## src/rtl/spi_bridge_if.sv

```systemverilog
// Decoder-side bus of the SPI bridge: received byte with its strobe, and the
// response byte the decoder hands back for the next SPI byte slot.
interface spi_bridge_if;
  logic       byte_sync;
  logic [7:0] data_in;
  logic [7:0] data_out;

  modport master (output byte_sync, output data_in, input data_out);
  modport slave  (input byte_sync, input data_in, output data_out);
endinterface

```

## src/rtl/spi_bridge.sv

```systemverilog
// SPI mode-0 slave front-end. Synchronises sclk/cs_n/mosi into clk, shifts
// MOSI into bytes (one-cycle byte_sync per byte), and shifts the decoder's
// response out on MISO during the following byte.
// Optional macro SPI_BRIDGE_MISO_TRISTATE_EN: release miso (1'bz) while idle.
//
// state  | meaning
// IDLE   | no frame; bit counter and rx cleared, sclk edges ignored
// ACTIVE | cs_n low after a synchronised falling edge; shifting bits
module spi_bridge #(
  parameter int SYNC_STAGES = 2
) (
  input  logic clk,
  input  logic rst_n,
  input  logic sclk,
  input  logic cs_n,
  input  logic mosi,
  output logic miso,
  spi_bridge_if.master bus
);

  typedef enum logic {IDLE, ACTIVE} state_t;

  state_t state, state_nxt;

  logic [SYNC_STAGES-1:0] sclk_sync, cs_sync, mosi_sync;
  logic sclk_d, cs_d;
  logic sclk_s, cs_s, mosi_s;
  logic rise, fall, sel_start, active;
  logic [2:0] bit_cnt;
  logic [7:0] rx, tx;
  logic start_q;

  assign sclk_s = sclk_sync[SYNC_STAGES-1];
  assign cs_s   = cs_sync[SYNC_STAGES-1];
  assign mosi_s = mosi_sync[SYNC_STAGES-1];

  assign rise      = sclk_s & ~sclk_d;
  assign fall      = ~sclk_s & sclk_d;
  assign sel_start = ~cs_s & cs_d;

  // Shifting is only allowed while the frame is open; a raised cs_n wins at once.
  assign active = (state == ACTIVE) && !cs_s;

  // Pin synchronisers plus one extra sample of sclk/cs_n for edge detection.
  always_ff @(posedge clk or negedge rst_n) begin
    if (!rst_n) begin
      sclk_sync <= '0;
      cs_sync   <= '1;
      mosi_sync <= '0;
      sclk_d    <= 1'b0;
      cs_d      <= 1'b1;
    end else begin
      sclk_sync <= {sclk_sync[SYNC_STAGES-2:0], sclk};
      cs_sync   <= {cs_sync[SYNC_STAGES-2:0], cs_n};
      mosi_sync <= {mosi_sync[SYNC_STAGES-2:0], mosi};
      sclk_d    <= sclk_s;
      cs_d      <= cs_s;
    end
  end

  // Frame state register.
  always_ff @(posedge clk or negedge rst_n) begin
    if (!rst_n) state <= IDLE;
    else        state <= state_nxt;
  end

  // Frame next-state: open on a synchronised cs_n fall, close whenever cs_n is high.
  always_comb begin
    state_nxt = state;
    if (cs_s)
      state_nxt = IDLE;
    else if (state == IDLE && sel_start)
      state_nxt = ACTIVE;
  end

  // Receive path: shift on sclk rise; the 8th bit publishes the byte and strobes.
  always_ff @(posedge clk or negedge rst_n) begin
    if (!rst_n) begin
      rx            <= '0;
      bit_cnt       <= '0;
      bus.byte_sync <= 1'b0;
      bus.data_in   <= '0;
    end else begin
      bus.byte_sync <= active && rise && (bit_cnt == 3'd7);
      if (!active) begin
        rx      <= '0;
        bit_cnt <= '0;
      end else if (rise) begin
        rx      <= {rx[6:0], mosi_s};
        bit_cnt <= bit_cnt + 3'd1;
        if (bit_cnt == 3'd7)
          bus.data_in <= {rx[6:0], mosi_s};
      end
    end
  end

  // Transmit path: reload after frame start and after each byte (load beats a
  // shift); skipping the shift on the post-byte fall keeps the new MSB on miso.
  always_ff @(posedge clk or negedge rst_n) begin
    if (!rst_n) begin
      tx      <= '0;
      start_q <= 1'b0;
    end else begin
      start_q <= (state == IDLE) && sel_start;
      if (start_q || bus.byte_sync)
        tx <= bus.data_out;
      else if (active && fall && (bit_cnt != 3'd0))
        tx <= {tx[6:0], 1'b0};
    end
  end

  // MISO driver: MSB of tx during a frame, parked otherwise.
  always_comb begin
`ifdef SPI_BRIDGE_MISO_TRISTATE_EN
    miso = (state == ACTIVE) ? tx[7] : 1'bz;
`else
    miso = (state == ACTIVE) ? tx[7] : 1'b0;
`endif
  end

endmodule

```

## src/flat_wrapper.sv

```systemverilog
// flat-port wrapper written by rule: the top's interface ports become plain ports
module spi_bridge_flat 
#(
  parameter int SYNC_STAGES = 2
)
  (clk, rst_n, sclk, cs_n, mosi, miso, bus_byte_sync, bus_data_in, bus_data_out);
  spi_bridge_if bus_i ();
  input  logic clk;
  input  logic rst_n;
  input  logic sclk;
  input  logic cs_n;
  input  logic mosi;
  output logic miso;
  output wire logic [$bits(bus_i.byte_sync)-1:0] bus_byte_sync;
  output wire logic [$bits(bus_i.data_in)-1:0] bus_data_in;
  input wire logic [$bits(bus_i.data_out)-1:0] bus_data_out;
  assign bus_byte_sync = bus_i.byte_sync;
  assign bus_data_in = bus_i.data_in;
  assign bus_i.data_out = bus_data_out;
  spi_bridge #(.SYNC_STAGES(SYNC_STAGES)) u_core (.clk(clk), .rst_n(rst_n), .sclk(sclk), .cs_n(cs_n), .mosi(mosi), .miso(miso), .bus(bus_i));
endmodule
```

## config.mk

```make
export PLATFORM = asap7
export DESIGN_NAME = spi_bridge_flat
export DESIGN_NICKNAME = d
export VERILOG_FILES = /design/src/rtl/spi_bridge_if.sv /design/src/rtl/spi_bridge.sv /design/src/flat_wrapper.sv
export SDC_FILE = /design/constraint.sdc
export NUM_CORES = 1
export LEC_CHECK = 0
export ABC_AREA = 1
export CORE_ASPECT_RATIO = 1.25
export CORE_MARGIN = 1
export CORE_UTILIZATION = 50
export CORNER = WC
export DETAILED_ROUTE_END_ITERATION = 10
export DONT_BUFFER_PORTS = 1
export GPL_ROUTABILITY_DRIVEN = 0
export PLACE_DENSITY = 0.77
export SLEW_MARGIN = 15
export SYNTH_ARGS = -nofsm -noshare
export SYNTH_HDL_FRONTEND = slang
export SYNTH_SLANG_ARGS = --single-unit
```

## constraint.sdc

```tcl
# times in ps, capacitances in fF
create_clock -name clk -period 810 [get_ports clk]
set_input_delay 243 -clock clk [delete_from_list [all_inputs] [get_ports clk]]
set_output_delay 243 -clock clk [all_outputs]
set_load 10 [all_outputs]
```

==> results of run 1 <==
[cells by family (layout without fill, tap and decap cells)]
family,Yosys count,after routing,synth area share (%)
AO/OA/AOI/OAI,39,39,18.7
other,1,37,0.173
buffers and inverters,33,38,6.75
AND/OR/NAND/NOR,48,48,18.9
flip-flops,37,37,55.5
[how the worst max path moves through the flow]
stage	endpoint	slack (ps)	cells after the start
2_1_floorplan	miso	363	1
3_3_place_gp	miso	359	1
3_5_place_dp	miso	356	1
4_1_cts	miso	262	1
5_1_grt	miso	251	1
6_report	miso	266	1
[where the power goes]
| group | leakage, nW | internal (mW) | total [mW] | switching (mW) |
|---|---|---|---|---|
| logic | 131 | 0.00582 | 0.0154 | 0.00948 |
| clock network | 8.96 | 0.00911 | 0.0216 | 0.0125 |
| registers | 76.3 | 0.0340 | 0.0380 | 0.00390 |
[cell usage after synthesis, drive strengths merged]
cell and number:
AOI211 1, OR2 1, OAI22 7, BUF 3
INV 30, NAND2 37, AND2 1, TIEHI 1
NOR3 1, AOI21 2, OAI21 25, DFFASRHQN 37
OA21 2, NOR2 5, AO21 2, NAND3 2
AND3 1
[metal layers]
metal,vias to the layer above,global-route usage [%],part of all wire [%]
M7,-,0,0
M6,0,0,0
M2,791,12.8,34
M4,18,2.35,9.5
M1,533,-,-
M5,0,2.48,3.6
M3,76,12.0,53
[area by class of cell]
class | count | area [um2]
fillers | 249 | 20.5
flip-flops and latches | 37 | 14.0
multi-input cells | 87 | 9.51
well taps | 58 | 1.69
tie cells | 37 | 1.62
inverters | 30 | 1.41
clock buffers | 7 | 0.612
repair buffers | 1 | 0.0729
[registers in the layout, summed over array words and instances (netlist names)]
signal                count
u_core.bus.byte_sync      1
u_core.state              1
u_core.sclk_sync          2
u_core.bit_cnt            3
u_core.start_q            1
u_core.cs_d               1
u_core.tx                 8
u_core.rx                 7
u_core.mosi_sync          2
u_core.cs_sync            2
u_core.sclk_d             1
u_core.bus.data_in        8
[cells in the final DEF (no fill, tap or decap)]
cell type and instances:
DFFASRHQNx1 37, TIEHIx1 37, NAND2x1 34, INVx1 26, OAI21x1 25, OAI22x1 7
BUFx2 7, NOR2x1 4, NAND2x2 3, INVx2 2, AO21x1 2, OA21x2 2
AOI21x1 2, INVx4 1, AND3x1 1, OR2x2 1, NOR2x2 1, NAND3x2 1
NAND3x1 1, AND2x2 1, INVx3 1, AOI211x1 1, NOR3x1 1, BUFx8 1
==> summary.md, run 1 <==
| Metric | Value |
|---|---|
| Worst Skew | 8.73 ps |
| Final worst setup slack | 266 ps |
| Slew Viols, Final | 0 |
| Cell count after synthesis | 158 |
| M4 routed wirelength | 34 um |
| Worst path bufs/invs | 0 |
| Hold Path Sink | u_core.cs_sync[1]$_DFF_PN1_ |
| Final hold vios | 0 |
| Worst R2R Path Depth | 4 |
| Final setup viols | 0 |
| Final std cells w/o fill | 257 |
| Tot Pwr | 0.0750 mW |
| Top fanout value on the critical path | 4 |
| WL M2 | 120 um |
| CP required | 567 ps |
| Layout area overhead | 14.5% |
| Final ANT Viol Nets | 0 |
| Synth warnings | 1 |
| Crit path from | u_core.state$_DFFE_PN0P_ |
| Top delay family on crit path | flip-flops |
| Pleak | 216 nW |
| Largest net degree at the start of global routing | 38 |
| Vias in the first global route | 1,384 |
| DP HPWL | 265 um |
| Period utilization | 67.1% |
| Number of distinct library cells after synthesis | 24 |
| Outcome | complete, no violations |
| Post-DP Area | 28.3 um2 |
| Grt total ovfl | 0 |
| Hold crit path type | reg2reg |
| Min-delay src | u_core.cs_sync[0]$_DFF_PN1_ |
| Initial core utilization | 51.1% |
| Boundary Pins | 23 |
| Critical path class | reg2out |
| Antenna Cells | 0 |
| Reg2Reg Capture Point | u_core.bus.data_in[5]$_DFFE_PN0P_ |
| H-tree lvl count | 2 |
| Clock transition at the registers of the reported paths | 46 ps |
| Routed length per instance | 1.39 um |
| Sinks on Clock Net | 37 |
| Sequential element share of the synthesized area | 55.5% |
| Cell area after layout | 28.9 um2 |
| Core Region | 49.5 um2 |
| Remaining DRCs | 0 |
| Die ar. | 83.2 um2 |
| CP Capture Type | output port |
| Final Util | 58.5% |
| Die Span Y | 9.95 um |
| Placed cell count | 250 |
| WL final | 358 um |
| DRT iter0 DRCs | 25 |
| Vias | 1,418 |
| Cell taking the most area after synthesis | DFFASRHQNx1 |
| Slowest library cell on the worst path | DFFASRHQNx1 |
| Clock Latency Late Sink | 77 ps |
| Routed vias/inst | 5.52 |
| PwrDens | 2590 nW/um2 |
| RSZ-0062 raised after global routing | false |
| Tot GR Track Use | 6.02% |
| CTS resizes | 0 |
| Hold-fix buffer count after cts | 0 |
| Reg-to-reg slack, setup | 437 ps |
| Final min period | 544 ps |
| Port Buffers | 0 |
| Critical Path Start Type | flip-flop |
| Peak Freq | 1.84 GHz |
| Layout cell share with drive strength beyond 1 | 10.6% |
| Netlist Area Pre-Place | 25.3 um2 |
| Dominant cells by area after synthesis | DFFASRHQNx1 (55%), NAND2x1 (12%), OAI21x1 (12%) |
| Die Width | 8.36 um |
| CP Cell Sequence | NOR2x1 |
| Clock Tree Root | BUFx2 |
| Max cap viols | 0 |
| Post-CTS setup buffers | 0 |
| Global-route wire length before repair | 628 um |
| Clock Path Buffers | 2 |
| Initial DRT Pass Iterations | 3 |
| Worst Tran Pin Value | 179 ps |
| Worst path arrival time | 301 ps |
| Register bit total from synthesis | 37 |
| Hold Path Depth | 1 |
| Wire length on M3 | 189 um |
| CTS tree | built |
| Syn_area_per_cell | 0.160 um2 |
| FF-to-FF Start | u_core.sclk_d$_DFF_PN0_ |
| TritonCTS Buffers | 5 |
| Share of the synthesized area in the top cell type | 55.5% |
| Place WS | 356 ps |
| CP peak stage delay | 131 ps |
| Final net count | 212 |
| Slew HR | 44.2% |
| Setup_tns | 0 ps |
| Placement Rows | 29 |
| Hold slack | 62.3 ps |
| Maximum VDD drop | 0.615 mV |
Note: power is estimated with default switching activity, not from simulation.
==> run 2, diff against run 1 <==
clock period = 560 ps   (was 810 ps; I/O delays follow)
==> summary.md, run 2 (synthesis gave the netlist of run 1 again) <==
| Metric | Value |
|---|---|
| Post-CTS setup buffers | 0 (unchanged) |
| Vias | 1,393 (-1.8%) |
| Slowest library cell on the worst path | DFFASRHQNx1 |
| Remaining DRCs | 0 (unchanged) |
| Hold crit path type | in2async |
| DRT iter0 DRCs | 44 (+76%) |
| Clock Latency Late Sink | 76 ps (about the same) |
| Sinks on Clock Net | 37 (unchanged) |
| Maximum VDD drop | 1.18 mV (+92%) |
| Cell area after layout | 29.2 um2 (+0.81%) |
| Top fanout value on the critical path | 4 (unchanged) |
| WL final | 366 um (+2.2%) |
| Vias in the first global route | 1,430 (+3.3%) |
| CP required | 392 ps (-175 ps) |
| Die Span Y | 9.95 um (unchanged) |
| Routed length per instance | 1.42 um (+1.8%) |
| Final net count | 212 (unchanged) |
| CP peak stage delay | 132 ps (about the same) |
| Worst path bufs/invs | 0 (unchanged) |
| Max cap viols | 0 (unchanged) |
| Hold slack | 36.3 ps (-26.0 ps) |
| Global-route wire length before repair | 623 um (-0.80%) |
| Antenna Cells | 0 (unchanged) |
| Commonest non-fill, non-tap cells in the layout | DFFASRHQNx1 (37), TIEHIx1 (37), NAND2x1 (34) |
| Grt total ovfl | 0 (unchanged) |
| RSZ-0062 raised after global routing | false |
| Tot Pwr | 0.116 mW (+55%) |
| Period utilization | 83.9% |
| Critical path class | reg2out |
| Boundary Pins | 23 (unchanged) |
| Placed cell count | 250 (unchanged) |
| Top delay family on crit path | flip-flops |
| Slew HR | 28.8% (-15 points) |
| Final hold vios | 0 (unchanged) |
| Final std cells w/o fill | 258 (+0.39%) |
| Final min period | 470 ps |
| Slew Viols, Final | 0 (unchanged) |
| Die Width | 8.36 um (unchanged) |
| H-tree lvl count | 2 (unchanged) |
| Initial core utilization | 51.1% (unchanged) |
| Die ar. | 83.2 um2 (unchanged) |
| Placement Rows | 29 (unchanged) |
| Final Util | 59.0% (+0.47 points) |
| CTS resizes | 0 (unchanged) |
| Peak Freq | 2.13 GHz |
| Outcome | complete, no violations |
| CP Capture Type | output port |
| Routed vias/inst | 5.40 (-2.1%) |
| Hold-fix buffer count after cts | 0 (unchanged) |
| TritonCTS Buffers | 5 (unchanged) |
| Clock Path Buffers | 2 (unchanged) |
| Top flop regs | u_core.bus.data_in x8, u_core.tx x8, u_core.rx x7 |
| Place WS | 164 ps (-192 ps) |
| Final ANT Viol Nets | 0 (unchanged) |
| DP HPWL | 277 um (+4.5%) |
| PwrDens | 3980 nW/um2 (+54%) |
| Port Buffers | 0 (unchanged) |
| Largest net degree at the start of global routing | 38 (unchanged) |
| Worst Tran Pin Value | 228 ps (+49.1 ps) |
| Pleak | 221 nW (+2.4%) |
| Tot GR Track Use | 6.00% (-0.019 points) |
| Layout area overhead | 15.4% |
| Worst path arrival time | 302 ps (about the same) |
| Final worst setup slack | 90.1 ps (-176 ps) |
| Critical Path Start Type | flip-flop |
| Layout cell share with drive strength beyond 1 | 11.0% (+0.45 points) |
| Post-DP Area | 28.3 um2 (unchanged) |
| Core Region | 49.5 um2 (unchanged) |
| CP Cell Sequence | NOR2x1 |
| Final setup viols | 0 (unchanged) |
| CTS tree | built |
| Worst Skew | 8.00 ps (-0.730 ps) |
| Clock transition at the registers of the reported paths | 49 ps (+3 ps) |
| Setup_tns | 0 ps (unchanged) |
| Clock Tree Root | BUFx2 |
| Initial DRT Pass Iterations | 3 (unchanged) |
==> run 2: changes by cell type in the layout (fill, tap and decap cells not counted) <==
cell	previous run	this run
BUFx10	0	2
BUFx8	1	0
==> run 2: power by group <==
group	internal, mW	switching (mW)	leakage, nW
logic	0.00849	0.0137	131
registers	0.0492	0.00566	76.3
clock network	0.0202	0.0187	14.1
==> run 2: path summary, 6_finish.rpt <==
path / from / slack (ps) / endpoint / cells after the start
min reg2reg: u_core.cs_sync[0]$_DFF_PN1_ / 61 / u_core.cs_sync[1]$_DFF_PN1_ / 1
min in group clk: cs_n / 55 / u_core.cs_sync[0]$_DFF_PN1_ / 0
min: rst_n / 36 / u_core.cs_d$_DFF_PN1_ / 0
max: u_core.state$_DFFE_PN0P_ / 90 / miso / 1
max in group asynchronous: rst_n / 479 / u_core.cs_sync[0]$_DFF_PN1_ / 0
max reg2reg: u_core.bus.byte_sync$_DFF_PN0_ / 159 / u_core.tx[5]$_DFFE_PN0P_ / 5
==> run 2: per-layer routing <==
| layer | vias to the layer above | wire length, um | global-route usage [%] | share of wire, % |
|---|---|---|---|---|
| M1 | 534 | - | - | - |
| M2 | 774 | 127 | 12.0 | 35 |
| M3 | 68 | 193 | 12.6 | 53 |
| M4 | 17 | 31 | 2.35 | 8.5 |
| M5 | 0 | 14 | 2.48 | 3.8 |
| M6 | 0 | 0 | 0 | 0 |
| M7 | - | 0 | 0 | 0 |
==> run 2: cell type report <==
| cell class | count | area [um2] |
|---|---|---|
| multi-input combinational | 87 | 9.51 |
| inverter | 30 | 1.41 |
| fill | 255 | 20.3 |
| clock buffer | 8 | 0.846 |
| sequential | 37 | 14.0 |
| tap | 58 | 1.69 |
| timing repair buffer | 1 | 0.0729 |
| tie | 37 | 1.62 |
==> run 3, diff against run 2 <==
ABC_AREA = 0   (was 1)
PLACE_DENSITY = 0.79   (was 0.77)
clock period = 415 ps   (was 560 ps; I/O delays follow)
==> summary.md, run 3 <==
| Metric | Value |
|---|---|
| Critical path class | reg2out |
| PwrDens | 4610 nW/um2 (+16%) |
| H-tree lvl count | 2 (unchanged) |
| Worst Skew | 7.74 ps (-0.255 ps) |
| WL final | 354 um (-3.3%) |
| Number of distinct library cells after synthesis | 23 (-4.2%) |
| Setup_tns | 0 ps (unchanged) |
| Dominant cells by area after synthesis | DFFASRHQNx1 (62%), AO221x1 (4.5%), OAI22x1 (4.5%) |
| Main synth FF type | DFFASRHQNx1 |
| Global-route wire length before repair | 568 um (-8.8%) |
| Max cap viols | 0 (unchanged) |
| Netlist Area Pre-Place | 22.5 um2 (-11%) |
| TritonCTS Buffers | 5 (unchanged) |
| Tot GR Track Use | 5.98% (-0.027 points) |
| Layout cell share with drive strength beyond 1 | 22.1% (+11 points) |
| Largest net degree at the start of global routing | 36 (-5.3%) |
| Slew Viols, Final | 0 (unchanged) |
| Final std cells w/o fill | 226 (-12%) |
| Top flop regs | u_core.bus.data_in x8, u_core.tx x8, u_core.rx x7 |
| Clock Latency Late Sink | 76 ps (about the same) |
| Routed vias/inst | 5.69 (+5.3%) |
| CP peak stage delay | 112 ps (-19 ps) |
| Initial core utilization | 51.9% (+0.75 points) |
| Share of the synthesized area in the top cell type | 62.5% (+7.0 points) |
| Pleak | 206 nW (-6.9%) |
| Clock Tree Root | BUFx2 |
| CP Capture Type | output port |
| Die ar. | 75.9 um2 (-8.8%) |
| Multi-input logic area | 7.30 um2 (-23%) |
| Vias in the first global route | 1,181 (-17%) |
| Commonest non-fill, non-tap cells in the layout | DFFASRHQNx1 (37), TIEHIx1 (37), INVx1 (18) |
| Reg-to-reg slack, setup | 32 ps (-126 ps) |
| Port Buffers | 0 (unchanged) |
| Period utilization | 96.8% |
| CP Cell Sequence | INVx1 |
| Antenna Cells | 0 (unchanged) |
| Sinks on Clock Net | 37 (unchanged) |
| Clock Path Buffers | 2 (unchanged) |
| Core Region | 43.3 um2 (-12%) |
| Maximum VDD drop | 1.45 mV (+23%) |
| DRT iter0 DRCs | 39 (-11%) |
| Die Span Y | 9.49 um (-4.6%) |
| Slew HR | 46.4% (+18 points) |
| Grt total ovfl | 0 (unchanged) |
| Register bit total from synthesis | 37 (unchanged) |
| Sequential element share of the synthesized area | 62.5% (+7.0 points) |
| Top fanout value on the critical path | 3 (-1) |
| Vias | 1,285 (-7.8%) |
| Synth warnings | 1 (unchanged) |
| Remaining DRCs | 0 (unchanged) |
| Final Util | 61.1% (+2.2 points) |
| Final setup viols | 0 (unchanged) |
| Slowest library cell on the worst path | DFFASRHQNx1 |
| CTS tree | built |
| Worst Tran Pin Value | 172 ps (-56.2 ps) |
| Hold crit path type | in2async |
| CP required | 291 ps (-102 ps) |
| Worst path arrival time | 277 ps (-25 ps) |
| Top cells by count, synth | DFFASRHQNx1 (37), INVx1 (18), AND2x2 (9), NAND2x1 (9), OA21x2 (9) |
| Boundary Pins | 23 (unchanged) |
| Syn_area_per_cell | 0.178 um2 (+11%) |
| Die Width | 7.99 um (-4.4%) |
| Final net count | 184 (-13%) |
| Top delay family on crit path | flip-flops |
| Final min period | 402 ps |
| Routed length per instance | 1.57 um (+10%) |
| Worst path bufs/invs | 1 (+1) |
| DP HPWL | 252 um (-9.1%) |
| Filler cells | 225 (-12%) |
| Initial DRT Pass Iterations | 3 (unchanged) |
| Outcome | complete, no violations |
| Most common cell in the netlist | DFFASRHQNx1 |
| Peak Freq | 2.49 GHz |
| Critical Path Start Type | flip-flop |
| Placement Rows | 27 (-6.9%) |
| Cell count after synthesis | 126 (-20%) |
| Sequential Area | 14.0 um2 (unchanged) |
| Cell taking the most area after synthesis | DFFASRHQNx1 |
| Placed cell count | 215 (-14%) |
| Layout area overhead | 17.9% |
| RSZ-0062 raised after global routing | false |
| Final ANT Viol Nets | 0 (unchanged) |
| Final hold vios | 0 (unchanged) |
| Clock transition at the registers of the reported paths | 50 ps (about the same) |
| Asr flop ratio synth | 100% (unchanged) |
## run 3: changes by cell type in the layout (fill, tap and decap cells not counted), sizes merged, moves of 7 or more
cell	previous run	this run
NAND2	37	9
OAI21	25	2
AO221	0	7
AND2	1	9
OA21	2	9
INV	30	21
## run 3: path summary, 6_finish.rpt
kind | to | cells past startpoint | startpoint
worst min-delay path | u_core.bit_cnt[0]$_DFFE_PN0P_ | 0 | rst_n
worst max-delay path | bus_byte_sync | 1 | u_core.bus.byte_sync$_DFF_PN0_
worst max register to register | u_core.tx[7]$_DFFE_PN0P_ | 4 | u_core.state$_DFFE_PN0P_
worst min register to register | u_core.mosi_sync[1]$_DFF_PN0_ | 1 | u_core.mosi_sync[0]$_DFF_PN0_
min in group clk | u_core.sclk_sync[0]$_DFF_PN0_ | 0 | sclk
max in group asynchronous | u_core.mosi_sync[1]$_DFF_PN0_ | 1 | rst_n
## run 3: what timing repair did
action / in CTS / in global routing
endpoints found under the setup margin: 1 / 0
hold endpoints to repair: 3 / 23
hold buffers: 1 / 2
gates resized for setup: 1 / 0
setup buffers: 0 / 0
## run 3: report_power, final
| group | total [mW] | switching [mW] | internal, mW |
|---|---|---|---|
| Combinational | 0.0156 | 0.00899 | 0.00652 |
| Sequential | 0.0625 | 0.00307 | 0.0594 |
| Clock | 0.0438 | 0.0253 | 0.0186 |
| Total | 0.122 | 0.0373 | 0.0845 |
## run 3: cells by family (layout without fill, tap and decap cells)
| kind of cell | after synthesis | count (layout) | synth area share (%) |
|---|---|---|---|
| and+or+nand+nor | 37 | 37 | 16.0 |
| other | 1 | 37 | 0.195 |
| AOI/OAI and AO/OA | 26 | 26 | 14.8 |
| buffers and inverters | 23 | 33 | 5.06 |
| xor gates and xnor gates | 2 | 2 | 1.43 |
| DFF | 37 | 37 | 62.5 |
## run 3: per-stage QoR
step,cell area [um2],total power [mW],setup WS [ps],hold WS (ps)
2_1_floorplan,24.0,0.0763,68.5,67.2
3_3_place_gp,25.5,0.0771,55.5,67.4
3_5_place_dp,25.5,0.0776,44.0,68.7
4_1_cts,26.3,0.121,10.8,2.75
5_1_grt,26.5,0.126,4.10,0.532
6_report,26.5,0.122,13.2,6.84
## run 3: final cells by class
cell class,instances,share of cell area (%)
timing repair buffer,5,1.38
tie,37,6.11
clock inverter,1,0.275
clock buffer,7,2.31
tap,54,5.95
inverter,20,3.41
multi-input combinational,65,27.6
sequential,37,53.0
## run 3: per-layer routing
layer | global-route usage [%] | wire length [um] | vias up
M7 | 0 | 0 | -
M6 | 0 | 0 | 0
M5 | 2.30 | 13 | 0
M4 | 2.39 | 30 | 16
M3 | 12.8 | 187 | 77
M2 | 11.7 | 123 | 720
M1 | - | - | 472
